File: config.mk
export PLATFORM = asap7
export DESIGN_NAME = fsm_debouncer
export DESIGN_NICKNAME = d
export VERILOG_FILES = /design/src/rtl/fsm_debouncer_pkg.sv /design/src/rtl/fsm_debouncer_sample_tick_gen.sv /design/src/rtl/fsm_debouncer.sv
export SDC_FILE = /design/constraint.sdc
export NUM_CORES = 1
export LEC_CHECK = 0
export BUFFER_PORTS_ARGS = -buffer_cell BUFx3_ASAP7_75t_R
export CORE_MARGIN = 1
export CORE_UTILIZATION = 35
export CORNER = WC
export CTS_CLUSTER_SIZE = 30
export DETAILED_ROUTE_END_ITERATION = 12
export PLACE_DENSITY = 0.54
export SLEW_MARGIN = 20
export SYNTH_ARGS = -nofsm -noshare
export SYNTH_HDL_FRONTEND = slang
export SYNTH_SLANG_ARGS = --single-unit
File: constraint.sdc
# times in ps, capacitances in fF
create_clock -name clk -period 1310 [get_ports clk]
set_input_delay 65.5 -clock clk [delete_from_list [all_inputs] [get_ports clk]]
set_output_delay 65.5 -clock clk [all_outputs]
set_load 0.5 [all_outputs]
File: src/rtl/fsm_debouncer_pkg.sv
`default_nettype none
// ============================================================================
// Module      : debouncer_pkg
// Description : Shared types and default constants for the push-button
//               debouncer and its sample-strobe generator.
// Contents    : state_t debounce states, DEF_* parameter defaults, max2().
// Revision    : 1.0 - initial release
// ============================================================================
package debouncer_pkg;

  typedef enum logic [1:0] {
    LOW       = 2'd0,
    WAIT_HIGH = 2'd1,
    HIGH      = 2'd2,
    WAIT_LOW  = 2'd3
  } state_t;

  // 1 ms sample period at 100 MHz, 10 ms of stability to accept an edge.
  localparam int DEF_SAMPLE_DIV     = 100000;
  localparam int DEF_STABLE_SAMPLES = 10;
  localparam int DEF_REPEAT_DELAY   = 500;
  localparam int DEF_REPEAT_PERIOD  = 100;

  function automatic int max2(input int a, input int b);
    return (a > b) ? a : b;
  endfunction

endpackage
`default_nettype wire

File: src/rtl/fsm_debouncer_sample_tick_gen.sv
`default_nettype none
// ============================================================================
// Module      : sample_tick_gen
// Description : Free-running mod-DIV counter producing a one-clock strobe
//               when the count equals DIV-1. Never paused; also usable as a
//               display-multiplex tick.
// Ports       : clk  - system clock (posedge)
//               rst  - asynchronous active-low reset (0 = reset)
//               samp - one-clock strobe every DIV clocks
// Revision    : 1.0 - initial release
// ============================================================================
module sample_tick_gen
  import debouncer_pkg::*;
#(
  parameter int DIV = DEF_SAMPLE_DIV
) (
  input  logic clk,
  input  logic rst,
  output logic samp
);

  localparam int              c_cw   = (DIV > 1) ? $clog2(DIV) : 1;
  localparam logic [c_cw-1:0] c_last = c_cw'(DIV - 1);

  logic [c_cw-1:0] r_cnt;

  always_ff @(posedge clk or negedge rst) begin
    if (!rst) begin
      r_cnt <= '0;
    end else if (r_cnt == c_last) begin
      r_cnt <= '0;
    end else begin
      r_cnt <= r_cnt + c_cw'(1);
    end
  end

  // Decoded straight from the count so the strobe lines up with the wrap.
  assign samp = (r_cnt == c_last);

endmodule
`default_nettype wire

File: src/rtl/fsm_debouncer.sv
`default_nettype none
// ============================================================================
// Module      : fsm_debouncer
// Description : Push-button cleaner: 2-FF synchronizer, periodic sample
//               strobe and a 4-state debounce FSM. Produces a stable level
//               and a one-clock tick per accepted press.
// Options     : `define FSM_DEBOUNCER_AUTOREPEAT_EN adds auto-repeat ticks
//               while the button is held (REPEAT_DELAY / REPEAT_PERIOD, in
//               sample strobes).
// Ports       : clk      - system clock (posedge)
//               rst      - asynchronous active-low reset (0 = reset)
//               btn      - raw asynchronous button, active-high
//               db_level - debounced level
//               db_tick  - one-clock pulse per accepted press / repeat
// Revision    : 1.0 - initial release
// ============================================================================
module fsm_debouncer
  import debouncer_pkg::*;
#(
  parameter int SAMPLE_DIV     = DEF_SAMPLE_DIV,
  parameter int STABLE_SAMPLES = DEF_STABLE_SAMPLES,
  parameter int REPEAT_DELAY   = DEF_REPEAT_DELAY,
  parameter int REPEAT_PERIOD  = DEF_REPEAT_PERIOD
) (
  input  logic clk,
  input  logic rst,
  input  logic btn,
  output logic db_level,
  output logic db_tick
);

  // Parameter range guards (elaboration time only).
  if (SAMPLE_DIV < 2) begin : g_chk_sample_div
    $error("fsm_debouncer: SAMPLE_DIV must be >= 2");
  end
  if (STABLE_SAMPLES < 1) begin : g_chk_stable
    $error("fsm_debouncer: STABLE_SAMPLES must be >= 1");
  end
  if (REPEAT_DELAY < 1 || REPEAT_PERIOD < 1) begin : g_chk_repeat
    $error("fsm_debouncer: REPEAT_DELAY and REPEAT_PERIOD must be >= 1");
  end

  localparam int              c_sw          = $clog2(STABLE_SAMPLES + 1);
  localparam logic [c_sw-1:0] c_stable_last = c_sw'(STABLE_SAMPLES - 1);

  // --------------------------------------------------------------------------
  // Synchronizer
  // --------------------------------------------------------------------------
  logic r_sync1;
  logic r_sync2;
  logic w_btn_s;

  always_ff @(posedge clk or negedge rst) begin
    if (!rst) begin
      r_sync1 <= 1'b0;
      r_sync2 <= 1'b0;
    end else begin
      r_sync1 <= btn;
      r_sync2 <= r_sync1;
    end
  end

  assign w_btn_s = r_sync2;

  // --------------------------------------------------------------------------
  // Sample strobe
  // --------------------------------------------------------------------------
  logic w_samp;

  sample_tick_gen #(
    .DIV (SAMPLE_DIV)
  ) u_sample_tick_gen (
    .clk  (clk),
    .rst  (rst),
    .samp (w_samp)
  );

  // --------------------------------------------------------------------------
  // Debounce FSM
  // --------------------------------------------------------------------------
  state_t          r_state;
  state_t          w_state_nxt;
  logic [c_sw-1:0] r_cnt;
  logic [c_sw-1:0] w_cnt_nxt;
  logic            r_level;
  logic            r_tick;
  logic            w_press;
  logic            w_tick_nxt;

  always_comb begin
    w_state_nxt = r_state;
    w_cnt_nxt   = r_cnt;
    case (r_state)
      LOW: begin
        if (w_btn_s) begin
          w_state_nxt = WAIT_HIGH;
          w_cnt_nxt   = '0;
        end
      end
      WAIT_HIGH: begin
        // A bounce is checked first so it beats a coincident strobe.
        if (!w_btn_s) begin
          w_state_nxt = LOW;
        end else if (w_samp) begin
          if (r_cnt == c_stable_last) begin
            w_state_nxt = HIGH;
          end else begin
            w_cnt_nxt = r_cnt + c_sw'(1);
          end
        end
      end
      HIGH: begin
        if (!w_btn_s) begin
          w_state_nxt = WAIT_LOW;
          w_cnt_nxt   = '0;
        end
      end
      WAIT_LOW: begin
        if (w_btn_s) begin
          w_state_nxt = HIGH;
        end else if (w_samp) begin
          if (r_cnt == c_stable_last) begin
            w_state_nxt = LOW;
          end else begin
            w_cnt_nxt = r_cnt + c_sw'(1);
          end
        end
      end
      default: begin
        w_state_nxt = LOW;
        w_cnt_nxt   = '0;
      end
    endcase
  end

  // Only the WAIT_HIGH -> HIGH edge is a new press; WAIT_LOW -> HIGH is a
  // release glitch and stays silent.
  assign w_press = (r_state == WAIT_HIGH) && (w_state_nxt == HIGH);

`ifdef FSM_DEBOUNCER_AUTOREPEAT_EN
  // --------------------------------------------------------------------------
  // Auto-repeat: counts strobes while HIGH. The first repeat comes after
  // REPEAT_DELAY strobes, later ones every REPEAT_PERIOD strobes. State is
  // held across a release glitch (WAIT_LOW) and cleared once released.
  // --------------------------------------------------------------------------
  localparam int              c_rw           = $clog2(max2(REPEAT_DELAY, REPEAT_PERIOD) + 1);
  localparam logic [c_rw-1:0] c_delay_last   = c_rw'(REPEAT_DELAY - 1);
  localparam logic [c_rw-1:0] c_period_last  = c_rw'(REPEAT_PERIOD - 1);

  logic [c_rw-1:0] r_rep;
  logic [c_rw-1:0] w_rep_nxt;
  logic            r_rep_armed;
  logic            w_rep_armed_nxt;
  logic            w_rep_fire;

  always_comb begin
    w_rep_nxt       = r_rep;
    w_rep_armed_nxt = r_rep_armed;
    w_rep_fire      = 1'b0;
    case (r_state)
      HIGH: begin
        // A strobe coinciding with the release does not count.
        if (w_samp && (w_state_nxt == HIGH)) begin
          if (r_rep == (r_rep_armed ? c_period_last : c_delay_last)) begin
            w_rep_fire      = 1'b1;
            w_rep_nxt       = '0;
            w_rep_armed_nxt = 1'b1;
          end else begin
            w_rep_nxt = r_rep + c_rw'(1);
          end
        end
      end
      WAIT_LOW: begin
        w_rep_nxt       = r_rep;
        w_rep_armed_nxt = r_rep_armed;
      end
      default: begin
        w_rep_nxt       = '0;
        w_rep_armed_nxt = 1'b0;
      end
    endcase
  end

  always_ff @(posedge clk or negedge rst) begin
    if (!rst) begin
      r_rep       <= '0;
      r_rep_armed <= 1'b0;
    end else begin
      r_rep       <= w_rep_nxt;
      r_rep_armed <= w_rep_armed_nxt;
    end
  end

  assign w_tick_nxt = w_press | w_rep_fire;
`else
  assign w_tick_nxt = w_press;
`endif

  always_ff @(posedge clk or negedge rst) begin
    if (!rst) begin
      r_state <= LOW;
      r_cnt   <= '0;
      r_level <= 1'b0;
      r_tick  <= 1'b0;
    end else begin
      r_state <= w_state_nxt;
      r_cnt   <= w_cnt_nxt;
      // Registered from the next state so the level tracks r_state exactly.
      r_level <= (w_state_nxt == HIGH) || (w_state_nxt == WAIT_LOW);
      r_tick  <= w_tick_nxt;
    end
  end

  assign db_level = r_level;
  assign db_tick  = r_tick;

endmodule
`default_nettype wire
==> summary.md, run 1 <==
| Metric | Value |
|---|---|
| GPL Wtd Cong | `0.4940` |
| Clk slew on worst S/H paths | `70 ps` |
| Total number of vias | `1103` |
| Clk sink count | `26` |
| CTS Buffer Depth | `2` |
| CP Max Fanout | `7` |
| Critical path required time | `1367 ps` |
| Worst reg2reg startpoint | `u_sample_tick_gen.r_cnt[0]` |
| Count leader, synth | `DFFASRHQNx1` |
| Die Area | `86.10 um^2` |
| FILL cells | `253` |
| Worst Path Arrival | `586 ps` |
| Max frequency | `1.891 GHz` |
| Port bufs | `4` |
| Crit path capture type | `register` |
| Final setup TNS | `0 ps` |
| Final WL | `268 um` |
| Overall power | `0.02046 mW` |
| Top area cells in the synthesized netlist | `DFFASRHQNx1 53%, XOR2x2 6.9%, OR4x1 4.4%` |
| Synth warn | `1` |
| Crit-path slowest cell | `DFFASRHQNx1` |
| VDD IR max | `0.3219 mV` |
| Die width | `9.279 um` |
| Post-CTS Setup Inserts | `0` |
| PwrDens | `942.3 mW/mm^2` |
| Worst-Margin Slew | `117.4 ps` |
| Synth top cells by count | `26 x DFFASRHQNx1, 15 x INVx1, 8 x OR4x1, 8 x XOR2x2` |
| R2r endpoint | `u_sample_tick_gen.r_cnt[14]` |
| Num ports | `5` |
| DR pass1 iterations | `2` |
| Most common cell on crit path | `OR5x1` |
| CP delay by family, top | `simple AND/OR/NAND/NOR gates` |
| Global-route wire length before repair | `459 um` |
| CP bufs+invs | `0` |
| Post-synthesis cell count | `115` |
| Crit path cell chain | `OR5x1 -> OR5x1 -> OR4x1 -> OR2x2 -> XOR2x2` |
| TritonCTS buffer count | `3` |
| Max Cap Viol | `0` |
| Critical path startpoint category | `register` |
| Leak | `205.2 nW` |
| Global route overflow | `0` |
| Via/cell ratio | `5.543` |
| Hold Crit Class | `input port to async pin` |
| Largest net degree at the start of global routing | `27` |
| Chip height | `9.279 um` |
| Max Slew Vio Count | `0` |
| Final min period | `528.9 ps` |
| Post-Syn Area | `18.55 um^2` |
| R2R Setup Slk | `781 ps` |
| Vias in the first global route | `1050` |
| P&R area growth vs syn | `17.06%` |
| Synth cell types | `24` |
| # nets final | `151` |
| Seq/Total Area, Yosys | `53.14%` |
| CTS tree | `built` |
| Post-DR wirelength/cell | `1.347 um` |
| Mean post-synth cell area | `0.1613 um^2` |
| Final setup viols | `0` |
| Clock skew | `9.167 ps` |
| Status | `finished clean` |
| DRC | `0` |
| Final hold viol count | `0` |
| Detail Placement HPWL | `198.5 um` |
| Worst R2R Path Depth | `5` |
| Top cell type's share of synthesized area | `53.14%` |
| Synth Flop Type | `DFFASRHQNx1` |
| Layout cell share with drive strength beyond 1 | `27.21%` |
| Async S/R FF share, synth | `100.0%` |
| Initial core utilization | `36.51%` |
| Routed Antenna Nets | `0` |
| Worst-skew pair later-pin latency | `77 ps` |
| Overall routing resource usage | `4.101%` |
| Post-synthesis register bit count | `26` |
| RSZ-0062 raised after global routing | `no` |
| Initial drt markers | `33` |
| Core ar. | `50.80 um^2` |
| Number of diodes | `0` |
| CTS root buffer | `BUFx2` |
| H-tree depth | `1` |
| Worst rel slew slack | `63.32%` |
| Period Utilization, post-route | `40.37%` |
| Critical path class | `register to register` |
| Num rows | `26` |
| Hold WS | `7.797 ps` |
| Delay of the slowest critical-path stage | `131 ps` |
| Synth area leader | `DFFASRHQNx1` |
worst reg2reg max path: stages, from the launching register on:
cell and delay [ps]:
DFFASRHQNx1 131, OR5x1 104, OR5x1 111, OR4x1 75, OR2x2 41, XOR2x2 49
power by group:
| part | internal [mW] | switching [mW] |
|---|---|---|
| registers | 0.0112 | 0.0000628 |
| clock network | 0.00214 | 0.00555 |
| logic | 0.000322 | 0.000979 |
| total | 0.0137 | 0.00659 |
how the worst max path moves through the flow:
stage	end	from	depth (start not counted)
after floorplan	u_sample_tick_gen.r_cnt[14]	u_sample_tick_gen.r_cnt[0]	6
after global placement	u_sample_tick_gen.r_cnt[14]	u_sample_tick_gen.r_cnt[0]	5
after detailed placement	u_sample_tick_gen.r_cnt[14]	u_sample_tick_gen.r_cnt[0]	5
after CTS	u_sample_tick_gen.r_cnt[14]	u_sample_tick_gen.r_cnt[0]	5
after global routing	u_sample_tick_gen.r_cnt[14]	u_sample_tick_gen.r_cnt[0]	5
final	u_sample_tick_gen.r_cnt[14]	u_sample_tick_gen.r_cnt[0]	5
logic make-up (layout without fill, tap and decap cells):
| kind of cell | count (synthesis) | after routing | synth area share, % |
|---|---|---|---|
| xor+xnor | 11 | 11 | 9.513 |
| simple gates | 45 | 45 | 23.58 |
| compound gates | 13 | 13 | 8.333 |
| other cells | 1 | 26 | 0.2358 |
| flops | 26 | 26 | 53.14 |
| buf+inv | 19 | 26 | 5.189 |
per-layer routing:
layer	up-vias	GRT usage (%)	wire length [um]
M1	427	-	-
M2	634	9.028	106
M3	34	8.252	142
M4	8	0.9443	10
M5	0	1.775	9
M6	0	0	0
M7	-	0	0
cell usage in the layout (no fill, tap or decap), drive strengths merged, types with 6 or more instances in the layout:
cell type  Yosys  layout
DFFASRHQN     26      26
TIEHI          1      26
INV           15      16
BUF            4      10
OR4            8       8
XOR2           8       8
OR3            7       7
AND2           7       7
OR2            6       6
through the flow:
step | instance area (um^2) | setup slack, ps | std cells | utilization, %
detailed placement | 21.20 | 787.2 | 192 | 41.73
global route | 21.71 | 765.0 | 199 | 42.74
floorplan | 19.64 | 803.0 | 140 | -
finish | 21.71 | 781.1 | 199 | 42.74
CTS | 21.71 | 781.9 | 199 | 42.74
global placement | 21.20 | 794.3 | 192 | 41.73
flip-flops by register name, indices dropped and copies added (netlist names):
register	cells
u_sample_tick_gen.r_cnt	17
r_cnt	4
r_state	2
db_tick	1
r_sync1	1
r_sync2	1
final cells by class:
cell class                 instances  area, um^2  share of cell area [%]
inverter                          15      0.6561                   3.022
sequential                        26       9.856                   45.40
tap                               52       1.516                   6.985
timing repair buffer               7      0.5686                   2.619
tie                               26       1.137                   5.238
clock buffer                       3      0.2187                   1.007
multi-input combinational         69       7.684                   35.39
clock inverter                     1     0.07290                  0.3358
repair_timing:
item,CTS,global route
gates resized for setup,0,0
hold buffers,3,0
endpoints found under the hold margin,27,0
No activity file was read; power rests on OpenSTA's default activity.
==> inputs of run 2 (changes only) <==
PLACE_DENSITY = 0.56   (was 0.54)
clock period = 438 ps   (was 1310 ps; I/O delays follow)
==> run 2 against run 1 <==
Net effect: clock power rose to 3.0 times the previous value; largest cell class unchanged; cell count rose by 11%; via count rose by 6.0%; global-route usage rose by 0.065 points; first-iteration DRC count rose by 3.0%; clock skew rose by 0.14 ps; clock-buffer cell count did not move; die area did not move; combinational power rose to 3.0 times the previous value; critical path depth did not move.
==> summary.md, run 2 (synthesized netlist as in run 1, its figures left out) <==
| Metric | Value |
|---|---|
| Chip height | `9.279 um` |
| Clk slew on worst S/H paths | `70 ps` |
| Worst R2R Path Depth | `5` |
| Final min period | `430.9 ps` |
| M3 Use GR | `8.397%` |
| CTS Buffer Depth | `2` |
| Status | `finished clean` |
| Critical path required time | `495 ps` |
| Via/cell ratio | `5.314` |
| Commonest non-fill, non-tap cell in the layout | `BUFx2` |
| Period Utilization, post-route | `98.38%` |
| Final setup TNS | `0 ps` |
| Port bufs | `4` |
| Detail Placement HPWL | `209 um` |
| Crit path cell chain | `OR5x1 -> OR5x1 -> OR4x1 -> OR2x2 -> XOR2x2` |
| Clk sink count | `26` |
| Leak | `239.7 nW` |
| Num rows | `26` |
| Max Slew Vio Count | `0` |
| Critical path class | `register to register` |
| Hold Crit Class | `input port to async pin` |
| Worst Path Arrival | `488 ps` |
| Worst-Margin Slew | `172.5 ps` |
| Total number of vias | `1169` |
| Crit-path slowest cell | `DFFASRHQNx1` |
| # nets final | `172` |
| Initial core utilization | `36.51%` |
| VDD IR max | `0.9011 mV` |
| RSZ-0062 raised after global routing | `yes` |
| Delay of the slowest critical-path stage | `108 ps` |
| DRC | `0` |
| P&R area growth vs syn | `25.71%` |
| Grt peak-use layer | `M2` |
| Number of diodes | `0` |
| R2r endpoint | `u_sample_tick_gen.r_cnt[14]` |
| TritonCTS buffer count | `3` |
| Setup ws final | `7.095 ps` |
| Max frequency | `2.321 GHz` |
| Core ar. | `50.80 um^2` |
| Global route overflow | `0` |
| CP Max Fanout | `4` |
| Die width | `9.279 um` |
| Largest net degree at the start of global routing | `27` |
| Final hold viol count | `0` |
| Worst rel slew slack | `46.11%` |
| M2 Use GR | `9.272%` |
| Die Area | `86.10 um^2` |
| PwrDens | `2617 mW/mm^2` |
| Most common cell on crit path | `OR5x1` |
| Layout cell share with drive strength beyond 1 | `37.50%` |
| Final WL | `272 um` |
| Register with the most flip-flops | `u_sample_tick_gen.r_cnt` |
| Worst reg2reg startpoint | `u_sample_tick_gen.r_cnt[3]` |
| R2R Setup Slk | `7 ps` |
| Initial drt markers | `34` |
| CP bufs+invs | `0` |
| Max Cap Viol | `0` |
| CTS root buffer | `BUFx2` |
| Max reg flops | `17` |
| Crit path capture type | `register` |
| GPL Wtd Cong | `0.5026` |
| DR pass1 iterations | `2` |
| Vias in the first global route | `1095` |
| M4 usage in global routing | `1.133%` |
| Hold WS | `4.680 ps` |
| Placed inst area | `22.57 um^2` |
| Num ports | `5` |
| H-tree depth | `1` |
| Clock skew | `9.308 ps` |
| Commonest cells after routing, fill and taps aside | `27 x BUFx2, 26 x DFFASRHQNx1, 26 x TIEHIx1, 15 x INVx1` |
| Post-route cell area | `23.31 um^2` |
| Regs by FF count | `u_sample_tick_gen.r_cnt (17), r_cnt (4), r_state (2)` |
| Final core utilization | `45.90%` |
| Final setup viols | `0` |
| Worst-skew pair later-pin latency | `77 ps` |
| Global-route wire length before repair | `466 um` |
| Critical path startpoint category | `register` |
| Routed Antenna Nets | `0` |
| Overall routing resource usage | `4.166%` |
| Post-DR wirelength/cell | `1.236 um` |
| Dpl ws | `0.2237 ps` |
| CP delay by family, top | `simple AND/OR/NAND/NOR gates` |
| CTS tree | `built` |
run 2: repair_timing:
| item | in CTS | in global routing |
|---|---|---|
| gates resized for setup | 0 | 1 |
| pin swaps | 1 | 2 |
| hold endpoints to repair | 27 | 0 |
| setup buffers | 1 | 0 |
| hold buffers | 5 | 0 |
| gates cloned | 0 | 0 |
| endpoints found under the setup margin | 2 | 7 |
run 2: cell type report:
class	count	area, um^2
Fill cell	270	27.48
Sequential cell	26	9.856
Multi-Input combinational cell	69	7.757
Timing Repair Buffer	28	2.100
Tap cell	52	1.516
Tie cell	26	1.137
Inverter	15	0.6561
Clock buffer	3	0.2187
Clock inverter	1	0.07290
run 2: metal layers:
metal,routed length [um],vias up,share of wire (%)
M1,-,469,-
M4,12,7,4.4
M2,113,658,42
M5,5,0,1.8
M7,0,-,0
M6,0,0,0
M3,140,35,51
run 2: worst max-delay path by stage:
stage,startpoint,endpoint,slack (ps),depth (start not counted)
floorplan,u_sample_tick_gen.r_cnt[1],u_sample_tick_gen.r_cnt[14],-61,6
global placement,u_sample_tick_gen.r_cnt[1],u_sample_tick_gen.r_cnt[14],4,5
detailed placement,u_sample_tick_gen.r_cnt[2],u_sample_tick_gen.r_cnt[14],0.2,5
CTS,u_sample_tick_gen.r_cnt[1],db_tick,3,5
global route,u_sample_tick_gen.r_cnt[1],u_sample_tick_gen.r_cnt[14],-6,5
finish,u_sample_tick_gen.r_cnt[3],u_sample_tick_gen.r_cnt[14],7,5
run 2: tightest hold or removal path: cells and delay by family:
kind                   cells  cell delay [ps]
buffers and inverters      3              123
run 2: per-stage QoR:
stage,std cells,total power [mW]
2_1_floorplan,140,0.03710
3_3_place_gp,210,0.03850
3_5_place_dp,210,0.03858
4_1_cts,220,0.06138
5_1_grt,220,0.06327
6_report,220,0.06102
run 2: report_power, final:
part / switching (mW) / internal, mW / total (mW)
clock network: 0.0165 / 0.00641 / 0.0229
logic: 0.00302 / 0.00113 / 0.00434
registers: 0.000209 / 0.0335 / 0.0338
total: 0.0198 / 0.0410 / 0.0610
==> inputs of run 3 (changes only) <==
RECOVER_POWER = 50   (was unset)
==> run 3 against run 2 <==
Net effect: die area unchanged; register-to-register slack about the same; fmax unchanged; sequential share of layout area up 0.053 points; non-clock buffer count unchanged; cell count unchanged; worst hold slack better by 1.9 ps; critical path type unchanged; largest cell class unchanged; highest routed layer unchanged.
==> summary.md, run 3 (synthesized netlist as in run 1, its figures left out) <==
| Metric | Value |
|---|---|
| Post-DR wirelength/cell | `1.236 um` |
| Clk slew on worst S/H paths | `70 ps` |
| Grt peak-use layer | `M2` |
| Final setup TNS | `0 ps` |
| Crit path cell chain | `OR5x1 -> OR5x1 -> OR4x1 -> OR2x2 -> XOR2x2` |
| Core ar. | `50.80 um^2` |
| R2r endpoint | `u_sample_tick_gen.r_cnt[14]` |
| Sw Share | `32.41%` |
| Area occupied by registers | `9.856 um^2` |
| Worst reg2reg startpoint | `u_sample_tick_gen.r_cnt[3]` |
| CP delay by family, top | `simple AND/OR/NAND/NOR gates` |
| Reg power frac | `55.4%` |
| Register with the most flip-flops | `u_sample_tick_gen.r_cnt` |
| DR pass1 iterations | `2` |
| Number of diodes | `0` |
| Clock power frac | `37.6%` |
| Most common cell on crit path | `OR5x1` |
| Comb pwr share | `7.0%` |
| Worst R2R Path Depth | `5` |
| Port bufs | `4` |
| Total number of vias | `1169` |
| Num ports | `5` |
| M4 usage in global routing | `1.133%` |
| CP bufs+invs | `0` |
| Status | `finished clean` |
| Die width | `9.279 um` |
| Final setup viols | `0` |
| Global route overflow | `0` |
| # nets final | `172` |
| Largest net degree at the start of global routing | `27` |
| Max frequency | `2.321 GHz` |
| Hold Crit Class | `input port to async pin` |
| Final WL | `272 um` |
| Max Cap Viol | `0` |
| CTS tree | `built` |
| Critical path startpoint category | `register` |
| NetSw | `0.01975 mW` |
| Overall routing resource usage | `4.166%` |
| Num rows | `26` |
| Critical path class | `register to register` |
| Die Area | `86.10 um^2` |
| Area occupied by multi-input gates | `7.757 um^2` |
| CP Max Fanout | `4` |
| Delay of the slowest critical-path stage | `108 ps` |
| Detail Placement HPWL | `209 um` |
| P&R area growth vs syn | `25.55%` |
| CTS root buffer | `BUFx2` |
| Leak | `238.7 nW` |
| CP Depth | `5` |
| Clk sink count | `26` |
| Worst-skew pair later-pin latency | `77 ps` |
| H-tree depth | `1` |
| M3 Use GR | `8.397%` |
| DRC | `0` |
| FILL cells | `272` |
| Commonest non-fill, non-tap cell in the layout | `BUFx2` |
| Critical path required time | `495 ps` |
| M2 Use GR | `9.272%` |
| Crit-path slowest cell | `DFFASRHQNx1` |
| CTS Buffer Depth | `2` |
| Via/cell ratio | `5.314` |
| GPL Wtd Cong | `0.5026` |
| Final min period | `430.9 ps` |
| Regs by FF count | `u_sample_tick_gen.r_cnt (17), r_cnt (4), r_state (2)` |
| Commonest cells after routing, fill and taps aside | `29 x BUFx2, 26 x DFFASRHQNx1, 26 x TIEHIx1, 15 x INVx1` |
| Initial core utilization | `36.51%` |
| Worst setup path start | `u_sample_tick_gen.r_cnt[3]` |
| VDD IR max | `0.9009 mV` |
| Pint | `0.04095 mW` |
| Chip height | `9.279 um` |
| PwrDens | `2617 mW/mm^2` |
| Layout cell share with drive strength beyond 1 | `37.50%` |
| Worst Path Arrival | `488 ps` |
| Global-route wire length before repair | `466 um` |
| Clock skew | `9.308 ps` |
| Worst rel slew slack | `46.10%` |
| Vias in the first global route | `1095` |
| Routed Antenna Nets | `0` |
| Max Slew Vio Count | `0` |
| R2R Setup Slk | `7 ps` |
| TritonCTS buffer count | `3` |
| Crit path capture type | `register` |
| Max reg flops | `17` |
| RSZ-0062 raised after global routing | `yes` |
| Critical Path End | `u_sample_tick_gen.r_cnt[14]` |
| Hold WS | `6.621 ps` |
| Worst-Margin Slew | `172.5 ps` |
| Period Utilization, post-route | `98.38%` |
| Final hold viol count | `0` |
| Initial drt markers | `34` |
run 3: cell type report:
| type | instances | share of cell area, % |
|---|---|---|
| Clock buffer | 3 | 0.9393 |
| Clock inverter | 1 | 0.3131 |
| Inverter | 15 | 2.818 |
| Multi-Input combinational cell | 69 | 33.31 |
| Sequential cell | 26 | 42.33 |
| Tap cell | 52 | 6.512 |
| Tie cell | 26 | 4.884 |
| Timing Repair Buffer | 28 | 8.892 |
run 3: per-layer routing:
metal / routed length, um / vias up
M1: - / 469
M2: 113 / 658
M3: 140 / 35
M4: 12 / 7
M5: 5 / 0
M6: 0 / 0
M7: 0 / -
run 3: per-stage QoR:
| step | instance area [um^2] | setup WS (ps) | power [mW] | utilization, % | cells |
|---|---|---|---|---|---|
| finish | 23.28 | 7.095 | 0.06093 | 45.84 | 220 |
| global route | 23.28 | -5.993 | 0.06318 | 45.84 | 220 |
| CTS | 23.30 | 2.973 | 0.06138 | 45.87 | 220 |
| detailed placement | 22.57 | 0.2237 | 0.03858 | 44.43 | 210 |
| global placement | 22.57 | 3.862 | 0.03850 | 44.43 | 210 |
| floorplan | 19.80 | -60.73 | 0.03710 | - | 140 |
run 3: worst min-delay path by stage:
stage                     from         end  cells past startpoint
after floorplan            rst     db_tick                      0
after global placement     btn     r_sync1                      1
after detailed placement   btn     r_sync1                      1
after CTS                  rst  r_state[1]                      3
after global routing       btn     r_sync1                      4
final                      rst  r_state[1]                      3
run 3: repair_timing:
action	CTS	global route
hold buffers	5	0
setup buffers	1	0
pin swaps	1	2
setup endpoints to repair	2	7
cloned	0	0
endpoints found under the hold margin	27	0
gates resized for setup	0	1
run 3: worst register-to-register path, delay by kind of cell, from the launching register on:
family        cells  stage delay (ps)
flops             1              108
simple gates      4              258
xor+xnor          1               48
run 3: power groups by stage:
| stage | Sequential, mW | Combinational (mW) | Clock, mW |
|---|---|---|---|
| floorplan | 0.0349 | 0.00225 | 0 |
| global placement | 0.0349 | 0.00363 | 0 |
| detailed placement | 0.0349 | 0.00369 | 0 |
| CTS | 0.0338 | 0.00426 | 0.0234 |
| global route | 0.0338 | 0.00457 | 0.0248 |
| finish | 0.0338 | 0.00425 | 0.0229 |
